File: src/rtl/muldiv_unit.sv
// Multi-cycle multiply/divide unit: shift-add multiply and restoring divide on
// operand magnitudes, one bit per cycle, with a final sign-correction cycle.
module muldiv_unit #(
    parameter int WIDTH = 32
) (
    input  logic             clk,
    input  logic             reset,
    input  logic             start,
    input  logic [1:0]       op,
    input  logic [WIDTH-1:0] a,
    input  logic [WIDTH-1:0] b,
    output logic             busy,
    output logic             done,
    output logic             div_by_zero,
    output logic [WIDTH-1:0] hi,
    output logic [WIDTH-1:0] lo
);

    localparam int CNT_W = (WIDTH > 1) ? $clog2(WIDTH) : 1;

    typedef enum logic [1:0] {S_IDLE, S_MUL, S_DIV, S_FIXUP} state_t;

    state_t                 r_state;
    state_t                 w_next;
    logic [CNT_W-1:0]       r_cnt;
    logic [2*WIDTH-1:0]     r_acc;
    logic [WIDTH-1:0]       r_opb;
    logic                   r_is_div;
    logic                   r_dbz;
    logic                   r_neg_lo;
    logic                   r_neg_hi;

    logic                   w_accept;
    logic                   w_signed;
    logic                   w_b_zero;
    logic                   w_last;
    logic [WIDTH-1:0]       w_abs_a;
    logic [WIDTH-1:0]       w_abs_b;
    logic [WIDTH:0]         w_mul_sum;
    logic [WIDTH:0]         w_rem_sh;
    logic [WIDTH:0]         w_diff;
    logic                   w_q_bit;
    logic [WIDTH-1:0]       w_rem_next;
    logic [2*WIDTH-1:0]     w_result;

    assign w_accept = (r_state == S_IDLE) && start;
    assign w_signed = op[0];
    assign w_b_zero = (b == '0);
    assign w_last   = (r_cnt == CNT_W'(WIDTH - 1));
    assign w_abs_a  = (w_signed && a[WIDTH-1]) ? -a : a;
    assign w_abs_b  = (w_signed && b[WIDTH-1]) ? -b : b;
    assign busy     = (r_state != S_IDLE);

    // Multiply step: r_acc = {partial product high, multiplier shifting out}
    assign w_mul_sum = {1'b0, r_acc[2*WIDTH-1:WIDTH]}
                     + (r_acc[0] ? {1'b0, r_opb} : {(WIDTH+1){1'b0}});

    // Divide step: r_acc = {partial remainder, dividend bits / quotient bits}
    assign w_rem_sh   = r_acc[2*WIDTH-1:WIDTH-1];
    assign w_diff     = w_rem_sh - {1'b0, r_opb};
    assign w_q_bit    = ~w_diff[WIDTH];
    assign w_rem_next = w_q_bit ? w_diff[WIDTH-1:0] : w_rem_sh[WIDTH-1:0];

    always_comb begin
        w_result = r_acc;
        if (r_dbz) begin
            w_result = r_acc;
        end else if (r_is_div) begin
            w_result[2*WIDTH-1:WIDTH] = r_neg_hi ? -r_acc[2*WIDTH-1:WIDTH] : r_acc[2*WIDTH-1:WIDTH];
            w_result[WIDTH-1:0]       = r_neg_lo ? -r_acc[WIDTH-1:0] : r_acc[WIDTH-1:0];
        end else if (r_neg_lo) begin
            w_result = -r_acc;
        end
    end

    always_comb begin
        w_next = r_state;
        case (r_state)
            S_IDLE: begin
                if (start) begin
                    if (!op[1])        w_next = S_MUL;
                    else if (w_b_zero) w_next = S_FIXUP;
                    else               w_next = S_DIV;
                end
            end
            S_MUL:   if (w_last) w_next = S_FIXUP;
            S_DIV:   if (w_last) w_next = S_FIXUP;
            S_FIXUP: w_next = S_IDLE;
            default: w_next = S_IDLE;
        endcase
    end

    always_ff @(posedge clk or negedge reset) begin
        if (!reset) begin
            r_state     <= S_IDLE;
            r_cnt       <= '0;
            done        <= 1'b0;
            div_by_zero <= 1'b0;
            hi          <= '0;
            lo          <= '0;
        end else begin
            r_state <= w_next;
            done    <= (r_state == S_FIXUP);
            if (w_accept)
                r_cnt <= '0;
            else if (r_state == S_MUL || r_state == S_DIV)
                r_cnt <= r_cnt + 1'b1;
            if (r_state == S_FIXUP) begin
                div_by_zero <= r_dbz;
                hi          <= w_result[2*WIDTH-1:WIDTH];
                lo          <= w_result[WIDTH-1:0];
            end
        end
    end

    // Operand/accumulator path carries no reset; it is always reloaded on accept
    always_ff @(posedge clk) begin
        if (w_accept) begin
            r_is_div <= op[1];
            r_dbz    <= op[1] && w_b_zero;
            r_neg_lo <= w_signed && (a[WIDTH-1] ^ b[WIDTH-1]);
            r_neg_hi <= w_signed && a[WIDTH-1];
            if (!op[1]) begin
                r_acc <= {{WIDTH{1'b0}}, w_abs_b};
                r_opb <= w_abs_a;
            end else if (w_b_zero) begin
                r_acc <= {a, {WIDTH{1'b1}}};
                r_opb <= w_abs_b;
            end else begin
                r_acc <= {{WIDTH{1'b0}}, w_abs_a};
                r_opb <= w_abs_b;
            end
        end else if (r_state == S_MUL) begin
            r_acc <= {w_mul_sum, r_acc[WIDTH-1:1]};
        end else if (r_state == S_DIV) begin
            r_acc <= {w_rem_next, r_acc[WIDTH-2:0], w_q_bit};
        end
    end

endmodule

File: config.mk
export PLATFORM = asap7
export DESIGN_NAME = muldiv_unit
export DESIGN_NICKNAME = d
export VERILOG_FILES = /design/src/rtl/muldiv_unit.sv
export SDC_FILE = /design/constraint.sdc
export NUM_CORES = 1
export LEC_CHECK = 0
export ABC_AREA = 1
export BUFFER_PORTS_ARGS = -buffer_cell BUFx4_ASAP7_75t_R
export CAP_MARGIN = 15
export CORE_UTILIZATION = 25
export CORNER = BC
export DETAILED_ROUTE_END_ITERATION = 12
export MAX_ROUTING_LAYER = M5
export PLACE_DENSITY_LB_ADDON = 0.08
export SKIP_CTS_REPAIR_TIMING = 1
export SYNTH_ARGS = -nofsm -noshare
export SYNTH_HDL_FRONTEND = slang
export SYNTH_SLANG_ARGS = --single-unit
export TNS_END_PERCENT = 5
File: constraint.sdc
# times in ps, capacitances in fF
create_clock -name clk -period 361 [get_ports clk]
set_input_delay 36.1 -clock clk [delete_from_list [all_inputs] [get_ports clk]]
set_output_delay 36.1 -clock clk [all_outputs]
set_load 5 [all_outputs]
; After elaboration in Yosys (flattened, before gate mapping)
; Cells that the tools add are included.
[word_totals]
ff_bits = 173
output_inout_bits = 67
inputBits = 69
wordCells = 63
[classes]
n_reduce_logical = 13
bitwise = 2
mux = 22
n_addsub = 8
eq_ne = 6
[op_table]
columns = operator, n
row1 = two-way mux 64 bit, 8
row2 = two-way mux 32 bit, 7
row3 = negator 32 bit, 4
row4 = negator 64 bit, 1
row5 = adder 32 x 32 -> 33 bit, 1
row6 = subtractor 33 x 32 -> 33 bit, 1
row7 = zero test 32 bit, 1
row8 = two-way mux 5 bit, 2
row9 = two-way mux 2 bit, 3
row10 = one-hot mux 2 bit (3 select lines), 1
row11 = "adder 5 x 1 -> 5 bit, second input constant", 1
row12 = "== test 5 bit, second input constant", 1
row13 = logical AND 1 bit, 5
row14 = "== test 2 bit, second input constant", 2
row15 = nonzero test 2 bit, 2
row16 = nonzero test 3 bit, 1
row17 = "== test 2 x 1 -> 1 bit, second input constant", 1
row18 = zero test 2 bit, 1
row19 = "inequality test 2 x 1 -> 1 bit, second input constant", 1
row20 = "inequality test 2 bit, second input constant", 1
row21 = AND reduction 2 bit, 1
row22 = OR reduction 2 bit, 1
row23 = logical OR 1 bit, 1
row24 = two-way mux 1 bit, 1
row25 = other kinds (2), 2

; Longest topological paths before layout
; Gate-level depths: netlist (run 1).
[logic_depth]
depth_word = 5
depth_mapped = 16

; Worst setup path before layout (run 1)
; OpenSTA, ideal clock, no wires.
[synth_timing]
kind = register to register
startpoint = reg r_acc[31]
endpoint = reg r_acc[33]
setup_ps = 15.4
synth_period_minus_slack_ps = 285.7
n_path_buf = 1
t_arrival_ps = 270.2
slack_ps = 75.3
stages_incl_launch_ff = 17
cell_sequence = DFFHQNx1 INVx1 NOR2x1 FAx1 INVx1 NOR2x1 OAI21x1 OAI21x1 NAND2x1 AOI21x1 OAI21x1 NAND2x1 BUFx4f NOR2x1 OAI21x1 NAND2x1 AOI21x1
[synth_between]
elab_chain_len = 5
[synth_rtl]
columns = item, line_no
row1 = start: declaration, 26  ; logic [2*WIDTH-1:0] r_acc;
row2 = start signal: assignment, 124  ; r_acc <= {{WIDTH{1'b0}}, w_abs_b};
row3 = start signal: assignment, 127  ; r_acc <= {a, {WIDTH{1'b1}}};
row4 = start signal: assignment, 130  ; r_acc <= {{WIDTH{1'b0}}, w_abs_a};
row5 = subtractor 33 x 32 -> 33 bit, 60  ; assign w_diff = w_rem_sh - {1'b0, r_opb};
row6 = two-way mux 32 bit, 62  ; assign w_rem_next = w_q_bit ? w_diff[WIDTH-1:0] : w_rem_sh[WIDTH-1:0];
row7 = two-way mux 64 bit, 135  ; end else if (r_state == S_DIV) begin
row8 = two-way mux 64 bit, 133  ; end else if (r_state == S_MUL) begin
row9 = two-way mux 64 bit, 118  ; if (w_accept) begin
; Every way passes these cells. The select of a mux whose other input is x is not followed.
; A chain may end at the register's enable or synchronous reset.

; Final worst setup path (run 1)
[layout_timing]
startpoint = reg r_acc[42]
endpoint = reg r_acc[59]
[layout_between]
elab_chain_len = 5
[layout_rtl]
columns = item, line_no
row1 = subtractor 33 x 32 -> 33 bit, 60
row2 = two-way mux 32 bit, 62
row3 = two-way mux 64 bit, 135
row4 = two-way mux 64 bit (*), 133
row5 = two-way mux 64 bit (*), 118
; Mark *: on every way between the ends. The rest lies on a longest branch, timed or not. The select of a mux whose other input is x is not followed.

==> flow_metrics.py, run 1 <==
metrics = {
    "cells_and_area": {
        "final_nets": 3007,
        "post-route-util_pct": 27.8,
        "syn_to_final_growth_pct": 10.2,
        "n_antenna_cell": 0,
        "drive_gt1_share_pct": 25.1,
    },
    "synth": {
        "async_reset_ff_share_pct": 42.2,
        "synth_area_per_cell_um2": 0.112,
        "syn_area_um2": 308,
        "synthCells": 2753,
        "ys.flop_type": "DFFHQNx1",
        "yosysTopAreaCell": "AOI21x1",
        "ys_seq_area_share_pct": 18.5,
        "synth_most_common_cell": "INVx1",
        "yosys_warnings": 1,
        "synth_top_area_share_pct": 10.8,
        "synth_commonest_cells": "INVx1 (374), NOR2x1 (333), AOI21x1 (286)",
        "synth_area_leaders": "AOI21x1 (11%), DFFHQNx1 (9.5%), NOR2x1 (9.5%)",
        "synth_cell_types": 50,
        "ys_ff_latch": 173,
    },
    "timing": {
        "hold_viol": 0,
        "fmax_ghz": 2.91,
        "tightest_slew_ps": 189,
        "fin_crit_sh_pct": 95.1,
        "min_period_ps": 343,
        "finalClockSkew_ps": 9.56,
        "setup_violations": 0,
        "fin_ws_ps": 17.7,
        "finalSetupTns_ps": 0,
        "slew_viol_final": 0,
        "maxSlewHeadroom_pct": 40.9,
        "grt_setup_unrepaired": "false",
    },
    "critical_path": {
        "worstSetupPathType": "reg -> reg",
        "cp.arrival_ps": 395,
        "slowest_stage": "DFFHQNx1",
        "endpoint_kind": "register",
        "max_stage_delay_ps": 69,
        "cp_max_fo": 11,
        "crit_path_cell_trace": "INVx1 > NAND2x1 > AOI21x1 > AOI21x1 > OAI21x1 > OAI21x1 > NAND2x2 > XOR2x1 > NOR2x1 > OAI21x1 > NAND2x1 > AOI21x1",
        "start_kind": "register",
        "required_ps": 413,
        "reg2reg_depth": 12,
    },
    "clocking": {
        "cts_sinks": 173,
        "cts_tree": "done",
        "htreeDepth": 4,
        "cts_made_buffers": 17,
        "clk_path_buf_depth": 2,
        "clock-root-buffer": "BUFx8",
        "clock_latency_ps": 69,
        "path_clk_slew_ps": 15,
    },
    "placed_design": {
        "gp_congestion": 0.676,
        "place_ws_ps": 22.7,
        "dp.final_hpwl_mm": 9.15,
        "portBuffers": 135,
    },
    "routing": {
        "num_vias": 24500,
        "routedWlPerCell_um": 3.34,
        "drt_wl_total_mm": 10.9,
        "drt_first_iter_violations": 329,
        "drc": 0,
        "firstDrtPassIters": 4,
        "ant_nets": 0,
        "viasPerCell": 7.48,
    },
    "status": {
        "outcome": "finished clean",
    },
    "global_routing": {
        "grt_max_degree": 74,
        "overflow": 0,
        "grtUsageTotal_pct": 12.2,
        "grt_pass1_wl_mm": 15.2,
        "grt_pass1_vias": 21500,
    },
    "pwr": {
        "cellPowerDensity_nw_per_um2": 37400,
        "peakVddDrop_mv": 9.63,
        "p_leak_uw": 0.203,
    },
    "die": {
        "die_x_um": 37.1,
        "num_rows": 129,
        "fp.dieArea_um2": 1380,
        "initial_core_util_pct": 25.2,
        "io_pins": 136,
        "die_h_um": 37.1,
        "core_area_um2": 1220,
    },
    "worst_hold_path": {
        "hold_depth": 3,
        "hp-class": "in -> reg",
    },
    "job": {
        "maxCapViolations": 0,
    },
}
## worst paths after layout
check                      startpoint   endpoint  slack [ps]
max reg2reg                 r_acc[42]  r_acc[59]          18
max                         r_acc[42]  r_acc[59]          18
max in group asynchronous       reset      lo[5]         292
min                             a[28]  r_acc[60]           2
min in group asynchronous       reset      lo[2]           3
min reg2reg                  r_cnt[4]   r_cnt[4]          40
## critical path, delay by kind of cell (launching register included)
kind                      cells  cell delay, ps
AOI/OAI and AO/OA             6             103
xor gates and xnor gates      1              49
buffers and inverters         1              33
DFF                           1              69
and+or+nand+nor               4              69
## where the power goes
part / internal [uW] / switching, uW
registers: 1400 / 637
clock network: 501 / 403
logic: 4000 / 5740
## through the flow
step | power, uW | std cells | area, um^2 | hold slack, ps
after floorplan | 10300 | 2825 | 311 | 19.2
after global placement | 11800 | 3216 | 328 | 39.6
after detailed placement | 11800 | 3216 | 328 | 39.6
after CTS | 12700 | 3248 | 337 | -14.4
after global routing | 13200 | 3272 | 339 | 0.0881
final | 12700 | 3272 | 339 | 2.17
## registers in the layout, indices dropped and copies added, names as in the netlist
register     count
r_dbz            1
r_cnt            5
div_by_zero      1
r_acc           64
done             1
r_neg_lo         1
r_neg_hi         1
lo              32
hi              32
r_opb           32
r_state          2
r_is_div         1
## layer usage
metal | track usage [%] | up-vias | routed length, um
M3 | 18.5 | 1036 | 5160
M1 | - | 9227 | -
M2 | 23.5 | 14100 | 4910
M5 | 1.25 | 0 | 157
M6 | - | 0 | 0
M4 | 2.25 | 109 | 699
M7 | - | - | 0
## cell families (layout without fill, tap and decap cells)
logic type | count (synthesis) | in the layout | share of synthesized area, %
adder cells (fa/ha/maj) | 3 | 3 | 0.175
buffers and inverters | 543 | 667 | 10.3
AO/OA/AOI/OAI | 883 | 883 | 31.5
flip-flops | 173 | 173 | 18.5
XOR/XNOR | 194 | 194 | 10.1
other | 1 | 73 | 0.0142
AND/OR/NAND/NOR | 956 | 956 | 29.4
## cell usage in the layout (no fill, tap or decap), types with 76 or more instances in the layout
cell	Yosys	final
AND2x2	127	127
AND3x1	77	76
AO21x1	227	227
AOI21x1	286	286
BUFx4	0	135
DFFHQNx1	100	100
INVx1	374	374
NAND2x1	264	264
NOR2x1	333	330
OAI21x1	244	244
XOR2x2	150	150
## area by class of cell
type,instances,area [um^2]
timing repair buffer,240,23.4
inverter,395,17.7
tie,73,3.19
clock inverter,14,3.30
clock buffer,18,5.74
tap,323,9.42
sequential,173,56.8
fill,5886,882
multi-input combinational,2036,219
No activity file was read; power rests on OpenSTA's default activity.
==> run 2: changes to the inputs <==
--- a/config.mk
+++ b/config.mk
@@ -8,7 +8,7 @@
 export ABC_AREA = 1
 export BUFFER_PORTS_ARGS = -buffer_cell BUFx4_ASAP7_75t_R
 export CAP_MARGIN = 15
-export CORE_UTILIZATION = 25
+export CORE_UTILIZATION = 63
 export CORNER = BC
 export DETAILED_ROUTE_END_ITERATION = 12
 export MAX_ROUTING_LAYER = M5
==> run 2 against run 1 <==
  * Core utilization up 41 points
  * Sequential power about the same
  * Count of clock-buffer cells in the layout up 2
  * Global-route usage up 9.9 points
  * Non-clock buffer count down 20
  * Critical path depth unchanged
  * Hold slack worse by 0.58 ps
  * Setup slack better by 5.0 ps
  * Combinational power down 3.0%
  * Fmax up 1.5%
  * Register-to-register slack better by 5 ps
  * Clock skew up 3.0 ps
  * Critical path type unchanged
  * Critical endpoint unchanged
==> flow_metrics.py, run 2 (synthesis results as in run 1) <==
metrics = {
    "die": {
        "initial_core_util_pct": 63.9,
        "fp.dieArea_um2": 581,
        "core_area_um2": 482,
        "io_pins": 136,
        "die_x_um": 24.1,
        "die_h_um": 24.1,
        "num_rows": 81,
    },
    "routing": {
        "drt_first_iter_violations": 544,
        "routedWlPerCell_um": 2.66,
        "viasPerCell": 7.84,
        "drt_wl_total_mm": 8.24,
        "drc": 0,
        "num_vias": 24200,
        "firstDrtPassIters": 7,
        "ant_nets": 0,
    },
    "timing": {
        "finalSetupTns_ps": 0,
        "hold_viol": 0,
        "grt_setup_unrepaired": "false",
        "fin_crit_sh_pct": 93.7,
        "fmax_ghz": 2.96,
        "finalClockSkew_ps": 12.6,
        "tightest_slew_ps": 253,
        "setup_violations": 0,
        "min_period_ps": 338,
        "maxSlewHeadroom_pct": 20.9,
        "slew_viol_final": 0,
    },
    "cells_and_area": {
        "top_register": "r_acc",
        "most-common-layout-cells": "INVx1 (374), NOR2x1 (330), AOI21x1 (286)",
        "drive_gt1_share_pct": 24.6,
        "final_common_cell": "INVx1",
        "fillerInstances": 2763,
        "n_antenna_cell": 0,
        "multi_input_area_um2": 219,
        "regArea_um2": 56.8,
        "largest_reg_flops": 64,
        "stdcell_area_um2": 331,
        "final_nets": 2987,
        "syn_to_final_growth_pct": 7.72,
    },
    "status": {
        "outcome": "finished clean",
    },
    "placed_design": {
        "dp.final_hpwl_mm": 6.84,
        "place_area_um2": 321,
        "gp_congestion": 0.757,
        "portBuffers": 135,
    },
    "clocking": {
        "clk_path_buf_depth": 2,
        "htreeDepth": 4,
        "clock-root-buffer": "BUFx8",
        "path_clk_slew_ps": 13,
        "cts_tree": "done",
        "cts_sinks": 173,
        "cts_made_buffers": 17,
        "clock_latency_ps": 67,
    },
    "pwr": {
        "p_leak_uw": 0.201,
        "peakVddDrop_mv": 19.7,
        "cellPowerDensity_nw_per_um2": 37400,
    },
    "critical_path": {
        "worstSetupPathType": "reg -> reg",
        "cp.arrival_ps": 385,
        "critPathLaunch": "r_acc[41]",
        "endpoint_kind": "register",
        "reg2reg_slack_ps": 23,
        "r2r-end": "r_acc[59]",
        "cp_max_fo": 11,
        "reg2reg_depth": 12,
        "start_kind": "register",
        "r2r_start": "r_acc[41]",
        "required_ps": 408,
    },
    "worst_hold_path": {
        "holdPathEnd": "r_acc[62]",
        "hp-class": "in -> reg",
        "hold_depth": 3,
        "hp-start": "a[30]",
    },
    "global_routing": {
        "grt_pass1_wl_mm": 12.2,
        "grtUsageTotal_pct": 22.1,
        "grt_max_degree": 93,
        "grt_pass1_vias": 21900,
        "overflow": 0,
    },
    "job": {
        "maxCapViolations": 0,
    },
}
[run 2: cell count changes in the layout (fill, tap and decap cells not counted), sizes merged]
cell,previous run,this run
CKINVDC,8,3
BUF,258,240
INV,401,404
[run 2: layer usage]
layer / wire length, um / track usage, %
M2: 2760 / 38.1
M3: 4100 / 35.0
M4: 1160 / 5.96
M5: 218 / 3.44
M6: 0 / -
M7: 0 / -
[run 2: worst max-delay path by stage]
stage / endpoint / slack, ps
after floorplan: r_acc[33] / 75
after global placement: r_acc[57] / 42
after detailed placement: r_acc[57] / 40
after CTS: r_acc[59] / 36
after global routing: r_acc[59] / 17
final: r_acc[59] / 23
[run 2: report_power, final]
group | internal (uW) | switching (uW)
Sequential | 1410 | 638
Clock | 529 | 373
Combinational | 3960 | 5490
Total | 5890 | 6500
[run 2: critical path: stages (launching register included)]
cell	delay [ps]
DFFHQNx1	69
INVx1	36
NAND2x1	17
AOI21x1	17
AOI21x1	13
OAI21x1	18
OAI21x1	19
NAND2x2	18
XOR2x1	52
NOR2x1	22
OAI21x1	14
NAND2x1	9
AOI21x1	10
[run 2: cell type report]
cell class	count	area share, %
tap	162	1.43
tie	73	0.963
multi-input combinational	2036	66.2
clock buffer	20	1.87
timing repair buffer	220	6.47
clock inverter	12	0.589
inverter	395	5.33
sequential	173	17.1
[run 2: metrics by stage]
stage                     cells  worst slack, ps  util (%)  hold WS, ps  total power [uW]
final                      3091             22.8      68.8         1.59             12400
after global routing       3091             17.0      68.8        0.145             12700
after CTS                  3062             35.7      68.3        -20.4             12300
after detailed placement   3030             39.6      66.7         40.2             11400
after global placement     3030             41.6      66.7         39.5             11300
after floorplan            2825             75.3         -         19.2             10300
==> run 3: changes to the inputs <==
==> constraint.sdc (replaced) <==
# times in ps, capacitances in fF
create_clock -name clk -period 329 [get_ports clk]
set_input_delay 32.9 -clock clk [delete_from_list [all_inputs] [get_ports clk]]
set_output_delay 32.9 -clock clk [all_outputs]
set_load 5 [all_outputs]
==> run 3 against run 2 <==
  * Cell count up 1.6%
  * Count of clock-buffer cells in the layout increased by 1
  * Hold slack lost 1.5 ps
  * First-iteration DRC count increased by 4.0%
  * Die area did not move
  * Cell area increased by 1.4%
  * Critical path depth grew 1
  * Clock skew up 0.31 ps
  * Core utilization rose by 0.97 points
  * Global-route usage rose by 0.37 points
  * Clock power grew 5.6%
  * Highest routed layer unchanged
==> flow_metrics.py, run 3 (synthesis results as in run 1) <==
metrics = {
    "routing": {
        "viasPerCell": 7.94,
        "firstDrtPassIters": 5,
        "ant_nets": 0,
        "num_vias": 24900,
        "drt_wl_total_mm": 8.38,
        "drt_first_iter_violations": 566,
        "drc": 0,
        "routedWlPerCell_um": 2.67,
    },
    "status": {
        "outcome": "finished clean",
    },
    "critical_path": {
        "cp_max_fo": 38,
        "start_kind": "register",
        "cp.arrival_ps": 374,
        "slowest_stage": "DFFHQNx1",
        "max_stage_delay_ps": 56,
        "reg2reg_slack_ps": 4,
        "crit_path_cell_trace": "BUFx24 > OA21x2 > INVx1 > NAND2x2 > NOR2x2 > NAND2x1 > NOR2x1 > AND3x1 > NAND2x1 > AO21x1 > AOI21x1 > OAI21x1 > AOI21x1",
        "endpoint_kind": "register",
        "required_ps": 378,
        "reg2reg_depth": 13,
        "worstSetupPathType": "reg -> reg",
    },
    "cells_and_area": {
        "final_nets": 3036,
        "drive_gt1_share_pct": 25.9,
        "n_antenna_cell": 0,
        "most-common-layout-cells": "INVx1 (374), NOR2x1 (330), AOI21x1 (286)",
        "final_common_cell": "INVx1",
        "syn_to_final_growth_pct": 9.23,
        "post-route-util_pct": 69.8,
        "largest_reg_flops": 64,
        "top_register": "r_acc",
        "stdcell_area_um2": 336,
    },
    "die": {
        "die_x_um": 24.1,
        "fp.dieArea_um2": 581,
        "die_h_um": 24.1,
        "initial_core_util_pct": 63.9,
        "io_pins": 136,
        "core_area_um2": 482,
        "num_rows": 81,
    },
    "global_routing": {
        "grt_max_degree": 63,
        "overflow": 0,
        "grt_pass1_vias": 22200,
        "grt_pass1_wl_mm": 12.4,
        "grtUsageTotal_pct": 22.5,
    },
    "clocking": {
        "clk_path_buf_depth": 2,
        "cts_sinks": 173,
        "htreeDepth": 4,
        "cts_tree": "done",
        "clock_latency_ps": 69,
        "path_clk_slew_ps": 12,
        "cts_made_buffers": 17,
        "clock-root-buffer": "BUFx8",
    },
    "placed_design": {
        "gp_congestion": 0.769,
        "dp.final_hpwl_mm": 7.00,
        "portBuffers": 135,
        "place_area_um2": 326,
    },
    "job": {
        "maxCapViolations": 0,
    },
    "timing": {
        "min_period_ps": 325,
        "maxSlewHeadroom_pct": 40.8,
        "setup_violations": 0,
        "hold_slack_ps": 0.0624,
        "hold_viol": 0,
        "slew_viol_final": 0,
        "tightest_slew_ps": 189,
        "finalClockSkew_ps": 12.9,
        "grt_setup_unrepaired": "false",
        "finalSetupTns_ps": 0,
        "fin_crit_sh_pct": 98.7,
        "fmax_ghz": 3.08,
    },
    "worst_hold_path": {
        "hold_depth": 3,
        "hp-class": "in -> reg",
    },
    "pwr": {
        "cellPowerDensity_nw_per_um2": 40800,
        "p_leak_uw": 0.205,
        "peakVddDrop_mv": 18.9,
        "total_power_uw": 13700,
    },
}
run 3: cell count changes in the layout (fill, tap and decap cells not counted), moves of 2 or more:
cell and delta:
BUFx2 -3, BUFx3 +54, BUFx6f -3, BUFx8 +2, INVx3 +3, INVx4 -2
INVx8 -2
run 3: final timing paths:
kind,start,to
worst max-delay path,r_acc[0],r_acc[56]
worst min-delay path,a[25],r_acc[57]
worst max register to register,r_acc[0],r_acc[56]
worst min register to register,hi[2],hi[2]
max in group asynchronous,reset,r_state[0]
min in group asynchronous,reset,hi[9]
run 3: where the power goes:
part	internal, uW	switching (uW)
logic	4450	6230
registers	1540	548
clock network	562	392
total	6550	7170
run 3: per-stage QoR:
| stage | cells | setup slack (ps) |
|---|---|---|
| after CTS | 3114 | 9.61 |
| final | 3140 | 4.29 |
| after global routing | 3140 | 1.76 |
| after global placement | 3082 | 19.9 |
| after floorplan | 2825 | 43.3 |
| after detailed placement | 3082 | 13.4 |
run 3: layout make-up:
type,count,area (um^2)
Clock buffer,21,6.12
Clock inverter,11,2.13
Fill cell,2689,146
Inverter,395,17.7
Multi-Input combinational cell,2036,219
Sequential cell,173,56.8
Tap cell,162,4.72
Tie cell,73,3.19
Timing Repair Buffer,269,25.9
run 3: critical path: cells and delay by family, from the launching register on:
kind                   cells  cell delay (ps)
AOI/OAI and AO/OA          5               87
DFF                        1               56
and+or+nand+nor            6               94
buffers and inverters      2               47
run 3: layer usage:
metal / wire length (um) / GRT usage [%] / vias up
M7: 0 / - / -
M6: 0 / - / 0
M5: 252 / 4.10 / 0
M4: 1200 / 6.05 / 186
M3: 4190 / 35.9 / 1894
M2: 2740 / 37.9 / 13600
M1: - / - / 9283
